**src/rtl/scoped_merge_pkg.sv**
```systemverilog
// Shared constants and types for the scoped_merge channel merger.
// The default build has no skid buffer; define SCOPED_MERGE_SKID_EN to add one.
package scoped_merge_pkg;
    localparam int DEF_NUM_IN = 4;
    localparam int DEF_WIDTH  = 8;
    localparam int DEF_SRC_W  = $clog2(DEF_NUM_IN);

    typedef logic [DEF_SRC_W-1:0] src_t;
endpackage

```
**src/rtl/scoped_merge_rr_arbiter.sv**
```systemverilog
// Round-robin arbiter for scoped_merge.
// The search starts just past last_grant and wraps around to it.
module rr_arbiter #(
    parameter int N  = 4,
    parameter int IW = $clog2(N)
)(
    input  logic [N-1:0]  req,
    input  logic [IW-1:0] last_grant,
    output logic [N-1:0]  gnt,
    output logic [IW-1:0] gnt_idx,
    output logic          gnt_any
);
    always_comb begin
        int c;
        gnt     = '0;
        gnt_idx = '0;
        gnt_any = 1'b0;
        c       = 0;
        for (int k = 1; k <= N; k++) begin
            c = (int'(last_grant) + k) % N;
            if (!gnt_any && req[IW'(c)]) begin
                gnt_any          = 1'b1;
                gnt[IW'(c)]      = 1'b1;
                gnt_idx          = IW'(c);
            end
        end
    end
endmodule

```
**src/rtl/scoped_merge.sv**
```systemverilog
// N-to-1 round-robin merger with per-channel bind mask and registered output.
// Define SCOPED_MERGE_SKID_EN to add a skid register that breaks out_ready -> in_ready.
module scoped_merge
    import scoped_merge_pkg::*;
#(
    parameter int NUM_IN = DEF_NUM_IN,
    parameter int WIDTH  = DEF_WIDTH,
    localparam int SW    = $clog2(NUM_IN)
)(
    input  logic                    clk,
    input  logic                    rst_n,
    input  logic [NUM_IN-1:0]       bind_mask,
    input  logic [NUM_IN-1:0]       in_valid,
    output logic [NUM_IN-1:0]       in_ready,
    input  logic [NUM_IN*WIDTH-1:0] in_data,
    output logic                    out_valid,
    input  logic                    out_ready,
    output logic [WIDTH-1:0]        out_data,
    output logic [SW-1:0]           out_src,
    output logic [15:0]             xfer_count
);
    logic [NUM_IN-1:0] eligible;
    logic [NUM_IN-1:0] gnt;
    logic [SW-1:0]     gnt_idx;
    logic              gnt_any;
    logic [SW-1:0]     last_grant;
    logic              load_ok;
    logic              accept;
    logic              drain;
    logic [WIDTH-1:0]  word;

    assign eligible = in_valid & bind_mask;
    assign drain    = out_valid & out_ready;

    rr_arbiter #(.N(NUM_IN), .IW(SW)) u_arb (
        .req        (eligible),
        .last_grant (last_grant),
        .gnt        (gnt),
        .gnt_idx    (gnt_idx),
        .gnt_any    (gnt_any)
    );

`ifdef SCOPED_MERGE_SKID_EN
    logic             skid_full;
    logic [WIDTH-1:0] skid_data;
    logic [SW-1:0]    skid_src;
    assign load_ok = !skid_full;
`else
    assign load_ok = !out_valid | out_ready;
`endif

    // rst_n gates the handshake so nothing is accepted while reset is held
    assign accept   = rst_n & gnt_any & load_ok;
    assign in_ready = gnt & {NUM_IN{accept}};
    assign word     = in_data[int'(gnt_idx)*WIDTH +: WIDTH];

    always_ff @(posedge clk or negedge rst_n) begin
        if (!rst_n) begin
            last_grant <= SW'(NUM_IN - 1);
            xfer_count <= '0;
        end else begin
            if (accept) last_grant <= gnt_idx;
            if (drain)  xfer_count <= xfer_count + 16'd1;
        end
    end

`ifdef SCOPED_MERGE_SKID_EN
    always_ff @(posedge clk or negedge rst_n) begin
        if (!rst_n) begin
            out_valid <= 1'b0;
            out_data  <= '0;
            out_src   <= '0;
            skid_full <= 1'b0;
            skid_data <= '0;
            skid_src  <= '0;
        end else if (!out_valid || drain) begin
            // skid is older than anything arriving now, so it refills first
            if (skid_full) begin
                out_valid <= 1'b1;
                out_data  <= skid_data;
                out_src   <= skid_src;
                skid_full <= 1'b0;
            end else if (accept) begin
                out_valid <= 1'b1;
                out_data  <= word;
                out_src   <= gnt_idx;
            end else begin
                out_valid <= 1'b0;
            end
        end else if (accept) begin
            skid_full <= 1'b1;
            skid_data <= word;
            skid_src  <= gnt_idx;
        end
    end
`else
    always_ff @(posedge clk or negedge rst_n) begin
        if (!rst_n) begin
            out_valid <= 1'b0;
            out_data  <= '0;
            out_src   <= '0;
        end else if (accept) begin
            out_valid <= 1'b1;
            out_data  <= word;
            out_src   <= gnt_idx;
        end else if (drain) begin
            out_valid <= 1'b0;
        end
    end
`endif
endmodule

```
**config.mk**
```make
export PLATFORM = asap7
export DESIGN_NAME = scoped_merge
export DESIGN_NICKNAME = d
export VERILOG_FILES = /design/src/rtl/scoped_merge_pkg.sv /design/src/rtl/scoped_merge_rr_arbiter.sv /design/src/rtl/scoped_merge.sv
export SDC_FILE = /design/constraint.sdc
export NUM_CORES = 1
export LEC_CHECK = 0
export ABC_AREA = 1
export BUFFER_PORTS_ARGS = -buffer_cell BUFx2_ASAP7_75t_R
export CORE_ASPECT_RATIO = 0.5
export CORE_UTILIZATION = 40
export CORNER = BC
export CTS_CLUSTER_DIAMETER = 50
export DETAILED_ROUTE_END_ITERATION = 10
export PLACE_DENSITY = 0.63
export SLEW_MARGIN = 5
export SYNTH_ARGS = -nofsm -noshare
export SYNTH_HDL_FRONTEND = slang
export SYNTH_HIERARCHICAL = 1
export SYNTH_MINIMUM_KEEP_SIZE = 0
export SYNTH_SLANG_ARGS = --single-unit
```
**constraint.sdc**
```tcl
# times in ps, capacitances in fF
create_clock -name clk -period 310 [get_ports clk]
set_input_delay 46.5 -clock clk [delete_from_list [all_inputs] [get_ports clk]]
set_output_delay 46.5 -clock clk [all_outputs]
set_load 2 [all_outputs]
```
==> metrics, run 1 <==
CTS buffer count=5; Synth cell types=29; VDD IR-drop max=5.48 mV; Clock Power Share=12.2%; CP Max Fanout=10; CTS tree=built; Area Growth Syn to Fin=22.8%; FMAX=3340 MHz; M4 wire len=51 um; NetSw=505 uW; diode count=0; top-area cell type share of the netlist area=30.4%; switching share of total power=45.0%; PnR worst setup slack=10.6 ps; Vias/cell=5.91; Reg area=11.0 sq um; Antenna Nets Post-Route=0; most frequent cells in the layout=BUFx2, INVx1, OA21x2; fillcell total=492; sum of routed wire segments on M2=263 um; Flop pwr share=21.0%; Util after Layout=51.2%; fin crit share=96.6%; Pins Over Slew Limit=0; Yosys top cell by area=DFFASRHQNx1; Site Rows=24; worst min path class=in -> async; CTS resizes=0; first-pass GRT wire length=1150 um; share of layout cells above drive strength 1=45.5%; grt ovf=0; RSZ-0062 raised after global routing=false; Multi-input gate area=21.5 sq um; uppermost layer routed=M5; Post-Place Worst Slack=27.6 ps; largest net degree at the start of global routing=30; synthesized cell area=36.2 sq um; port bufs=71; Critical Path AT=253 ps; Initial DRT Pass Iterations=3; DIE AREA=135 sq um; crit path launch type=flip-flop; core region area=86.8 sq um; Worst Setup End Kind=output port; NumNets Final=427; async set-reset flop share out of synthesis=100%; Slew @ Worst Pin=71.7 ps; global placer's final weighted congestion=0.543; Worst-Skew Late Latency=40 ps; Initial Utilization=41.7%; dominant synthesized flop cell=DFFASRHQNx1; Worst EP required=264 ps; commonest non-fill, non-tap cell in the layout=BUFx2; Slew headroom=77.6%; final setup TNS=0 ps; boundary pin count=74; Hold Vio Cnt, Final=0; Clock Path Buffers=2; post-synthesis cell count=281; sequential share of the synthesized area=30.4%; LEAKAGE=0.0250 uW; Mapped Avg Cell Area=0.129 sq um; Sinks on Clock Net=29; clock skew=1.70 ps; number of global-route vias before repair=2610; DP Area=43.4 sq um; Vias=2561; internal power=618 uW; design area=44.4 sq um; P per Cell Area=25300 nW/um^2; Area contributors post-synth=DFFASRHQNx1, OA21x2, NOR2x1; routed len/inst=1.59 um; min cycle time layout=299 ps; Yosys warning count=33; routed wl M3=336 um; Post-CTS Setup Repair Bufs=0; status=finished, final reports clean; Die X=15.5 um; die height=8.73 um; Setup Viol. Count Final=0; Yosys reg bits=29; initial drt markers=23; DRC viols=0; critical path class=reg -> out; Comb pwr share=66.8%; Root Buffer=BUFx4; Tot GR Track Use=6.53%; H-tree lvl count=2; R2R Setup Slk=26 ps; DPL Wire Length=594 um; clk slew on worst S/H paths=15 ps; final WL=690 um; Max-Cap Viols=0; hold buffers post-CTS=0
==> registers in the layout, indices dropped and copies added, names as in the netlist <==
| signal | count |
|---|---|
| last_grant | 2 |
| out_valid | 1 |
| out_src | 2 |
| xfer_count | 16 |
| out_data | 8 |
==> power by group through the flow <==
| stage | Clock, uW | Combinational, uW | Sequential (uW) |
|---|---|---|---|
| floorplan | 0 | 667 | 236 |
| global placement | 0 | 748 | 239 |
| detailed placement | 0 | 755 | 240 |
| CTS | 138 | 756 | 237 |
| global route | 143 | 786 | 239 |
| finish | 137 | 750 | 236 |
==> worst paths after layout <==
path	start	to	cells past startpoint
max	last_grant[1]	in_ready[1]	10
min	rst_n	xfer_count[3]	2
max reg2reg	last_grant[0]	out_data[3]	15
min reg2reg	xfer_count[15]	xfer_count[15]	1
max in group asynchronous	rst_n	last_grant[1]	2
min in group clk	out_ready	out_valid	3
==> routing by layer <==
metal  up-vias  GRT usage [%]
M7           -              0
M6           0              0
M5           0           2.70
M4          55           2.21
M3         128           13.0
M2        1345           13.9
M1        1033              -
==> final cells by class <==
type                    instances  area share (%)
repair buffers                 76            12.8
clock buffers                   8            2.36
inverters                      50            5.45
well taps                      48            3.15
flip-flops and latches         29            24.7
multi-input cells             191            48.5
tie cells                      31            3.05
==> cells in the mapped netlist, types with 5 or more instances <==
library cell,instances
AND2x2,9
INVx1,41
NOR2x2,7
NAND2x2,18
OA21x2,34
INVx2,6
NOR2x1,33
OAI21x1,12
NAND2x1,30
NAND3x1,8
DFFASRHQNx1,29
AOI21x1,7
XOR2x2,7
NOR3x1,5
AND3x1,6
==> cell families after synthesis <==
| logic type | Yosys count | share of synthesized area [%] |
|---|---|---|
| xor gates and xnor gates | 11 | 5.04 |
| and+or+nand+nor | 121 | 37.2 |
| other | 2 | 0.242 |
| AOI/OAI and AO/OA | 59 | 17.3 |
| DFF | 29 | 30.4 |
| buffers and inverters | 59 | 9.83 |
==> per-stage QoR <==
| step | instances | hold slack, ps | total power, uW |
|---|---|---|---|
| global route | 433 | 28.3 | 1170 |
| CTS | 433 | 28.4 | 1130 |
| finish | 433 | 26.8 | 1120 |
| global placement | 425 | 41.3 | 988 |
| detailed placement | 425 | 41.6 | 995 |
| floorplan | 310 | 20.7 | 904 |
==> critical path, stage by stage (launching register included) <==
cell and delay [ps]:
DFFASRHQNx1 40, INVx1 35, BUFx3 25, INVx1 12, AOI21x1 13, NOR2x1 17, NOR2x1 16, AOI21x1 10
NAND3x1 10, AND3x1 18, BUFx2 15
(Power assumes the default switching activity.)
==> run 2: changes to the inputs <==
==> constraint.sdc (replaced) <==
# times in ps, capacitances in fF
create_clock -name clk -period 310 [get_ports clk]
set_input_delay 46.5 -clock clk [delete_from_list [all_inputs] [get_ports clk]]
set_output_delay 46.5 -clock clk [all_outputs]
set_load 10 [all_outputs]
==> run 2 against run 1 <==
  * Highest routed layer unchanged
  * Maximum frequency shrank 0.32%
  * Setup slack lost 0.97 ps
  * Largest power group unchanged
  * Worst hold slack lost 0.69 ps
  * Die area is the same
==> metrics, run 2 (synthesis gave the netlist of run 1 again) <==
status=finished, final reports clean (unchanged); CTS buffer count=5 (unchanged); critical path class=reg -> out (unchanged); LEAKAGE=0.0249 uW (was 0.0250 uW); Sinks on Clock Net=29 (unchanged); Setup Viol. Count Final=0 (unchanged); Bufs and invs on worst path=4 (unchanged); Vias/cell=5.82 (was 5.91); min cycle time layout=300 ps (was 299 ps); Reg area=11.0 sq um (unchanged); Post-Layout Cell Count=435 (was 433); Antenna Nets Post-Route=0 (unchanged); Worst EP required=264 ps (about the same); max FFs per register=16 (unchanged); Biggest register=xfer_count (unchanged); Multi-input gate area=21.6 sq um (was 21.5 sq um); final WL=673 um (was 690 um); boundary pin count=74 (unchanged); DRC viols=0 (unchanged); Clock Power Share=8.0% (was 12.2%); Comb pwr share=72.9% (was 66.8%); Slew headroom=77.5% (was 77.6%); number of global-route vias before repair=2553 (was 2610); die height=8.73 um (unchanged); VDD IR-drop max=4.81 mV (was 5.48 mV); RSZ-0062 raised after global routing=false (unchanged); Initial Utilization=41.7% (unchanged); share of layout cells above drive strength 1=46.0% (was 45.5%); Critical Path AT=254 ps (was 253 ps); Worst-Skew Late Latency=40 ps (about the same); global placer's final weighted congestion=0.558 (was 0.543); M4 wire len=46 um (was 51 um); core region area=86.8 sq um (unchanged); DPL Wire Length=580 um (was 594 um); routed len/inst=1.55 um (was 1.59 um); initial drt markers=31 (was 23); Reg-to-Reg End=out_data[4] (was out_data[3]); Vias=2532 (was 2561); Max-Cap Viols=0 (unchanged); commonest non-fill, non-tap cell in the layout=BUFx2 (unchanged); P per Cell Area=27900 nW/um^2 (was 25300 nW/um^2); worst r2r path cells=16 (was 15); port bufs=71 (unchanged); R2R Setup Slk=22 ps (was 26 ps); hold buffers post-CTS=0 (unchanged); Die X=15.5 um (unchanged); Worst Setup End Kind=output port (unchanged); Area Growth Syn to Fin=22.7% (was 22.8%); Clock Path Buffers=2 (unchanged); largest net degree at the start of global routing=30 (unchanged); FMAX=3330 MHz (was 3340 MHz); placed cells=426 (was 425); Initial DRT Pass Iterations=2 (was 3); routed wl M3=309 um (was 336 um); final setup TNS=0 ps (unchanged); CP Max Fanout=16 (was 10); switching share of total power=52.1% (was 45.0%); crit path launch type=flip-flop (unchanged); Slew @ Worst Pin=72.1 ps (was 71.7 ps); Site Rows=24 (unchanged); Regs by FF count=xfer_count (16), out_data (8) (unchanged); critical path's slowest cell=DFFASRHQNx1 (unchanged); NetSw=645 uW (was 505 uW); clock skew=1.79 ps (was 1.70 ps); Root Buffer=BUFx4 (unchanged); uppermost layer routed=M5 (unchanged); worst min path class=in -> async (unchanged); Pins Over Slew Limit=0 (unchanged); Util after Layout=51.2% (about the same); most frequent cells in the layout=BUFx2, INVx1, OA21x2 (unchanged); DIE AREA=135 sq um (unchanged); H-tree lvl count=2 (unchanged); clk slew on worst S/H paths=15 ps (about the same); grt ovf=0 (unchanged); fillcell total=475 (was 492); fin crit share=96.9% (was 96.6%); CP peak stage delay=39 ps (was 40 ps); Hold Vio Cnt, Final=0 (unchanged); first-pass GRT wire length=1120 um (was 1150 um); internal power=593 uW (was 618 uW); Cell Chain, Critical Path=INVx1 > BUFx6f > INVx3 > NAND2x1 > NAND2x1 > NOR2x1 > NOR2x1 > NAND3x1 > NAND3x1 > AND3x1 > BUFx3 (was INVx1 > BUFx3 > INVx1 > AOI21x1 > NOR2x1 > NOR2x1 > AOI21x1 > NAND3x1 > AND3x1 > BUFx2); NumNets Final=429 (was 427); sum of routed wire segments on M2=273 um (was 263 um); total power=1240 uW (was 1120 uW); Reg-to-Reg Start=last_grant[0] (unchanged); Tot GR Track Use=6.40% (was 6.53%); diode count=0 (unchanged); Flop pwr share=19.1% (was 21.0%); CTS tree=built (unchanged); CP delay by family, top=simple AND/OR/NAND/NOR gates (was buffers and inverters)
[run 2: cell types whose count changed in the layout (fill, tap and decap cells not counted)]
cell    previous run  this run
BUFx12             2         0
BUFx3              4         8
INVx2              6         5
INVx3              0         1
NOR2x1            33        32
NOR2x2             7         8
[run 2: power groups by stage]
stage	Clock, uW	Combinational [uW]	Sequential (uW)
global placement	0	893	239
global route	104	939	239
detailed placement	0	901	240
CTS	99.4	902	237
finish	99.4	902	237
floorplan	0	808	236
[run 2: area by class of cell]
type,instances,area share (%)
multi-input cells,191,48.7
flip-flops and latches,29,24.8
well taps,48,3.15
clock buffers,8,1.64
repair buffers,78,13.2
inverters,50,5.48
tie cells,31,3.05
[run 2: how the worst max path moves through the flow]
stage | startpoint | slack, ps | end | depth (start not counted)
floorplan | in_valid[3] | 42 | out_data[5] | 14
global placement | last_grant[0] | 27 | out_data[1] | 14
detailed placement | in_valid[3] | 24 | out_data[5] | 15
CTS | last_grant[0] | 0.3 | in_ready[1] | 11
global route | last_grant[0] | 2 | in_ready[0] | 12
finish | last_grant[0] | 10 | in_ready[1] | 11
[run 2: metrics by stage]
step                      area, sq um  worst slack, ps  hold slack, ps
after global routing             44.4             2.09            27.9
after detailed placement         43.5             24.3            41.7
after CTS                        44.2            0.306            28.3
after floorplan                  37.5             42.0            20.7
final                            44.4             9.60            26.1
after global placement           43.5             27.2            41.3
[run 2: repair_timing]
action                                  CTS  global route
endpoints found under the setup margin    1             2
pin swaps                                 1             1
setup buffers                             0             1
gates resized for setup                   0             4
[run 2: metal layers]
metal | vias up | GRT usage, %
M1 | 1037 | -
M2 | 1316 | 13.9
M3 | 124 | 12.4
M4 | 55 | 2.13
M5 | 0 | 2.88
M6 | 0 | 0
M7 | - | 0
[run 2: worst register-to-register path, stage by stage, from the launching register on]
cell         delay (ps)
DFFASRHQNx1          39
INVx1                10
BUFx6f               20
NAND2x1              15
INVx2                11
NOR2x2               12
INVx1                11
NOR2x1               12
NOR2x1               18
BUFx3                17
NOR3x1                9
OAI21x1              21
BUFx3                26
OA21x2               21
OA21x2               17
OAI21x1              10
NAND2x2               9
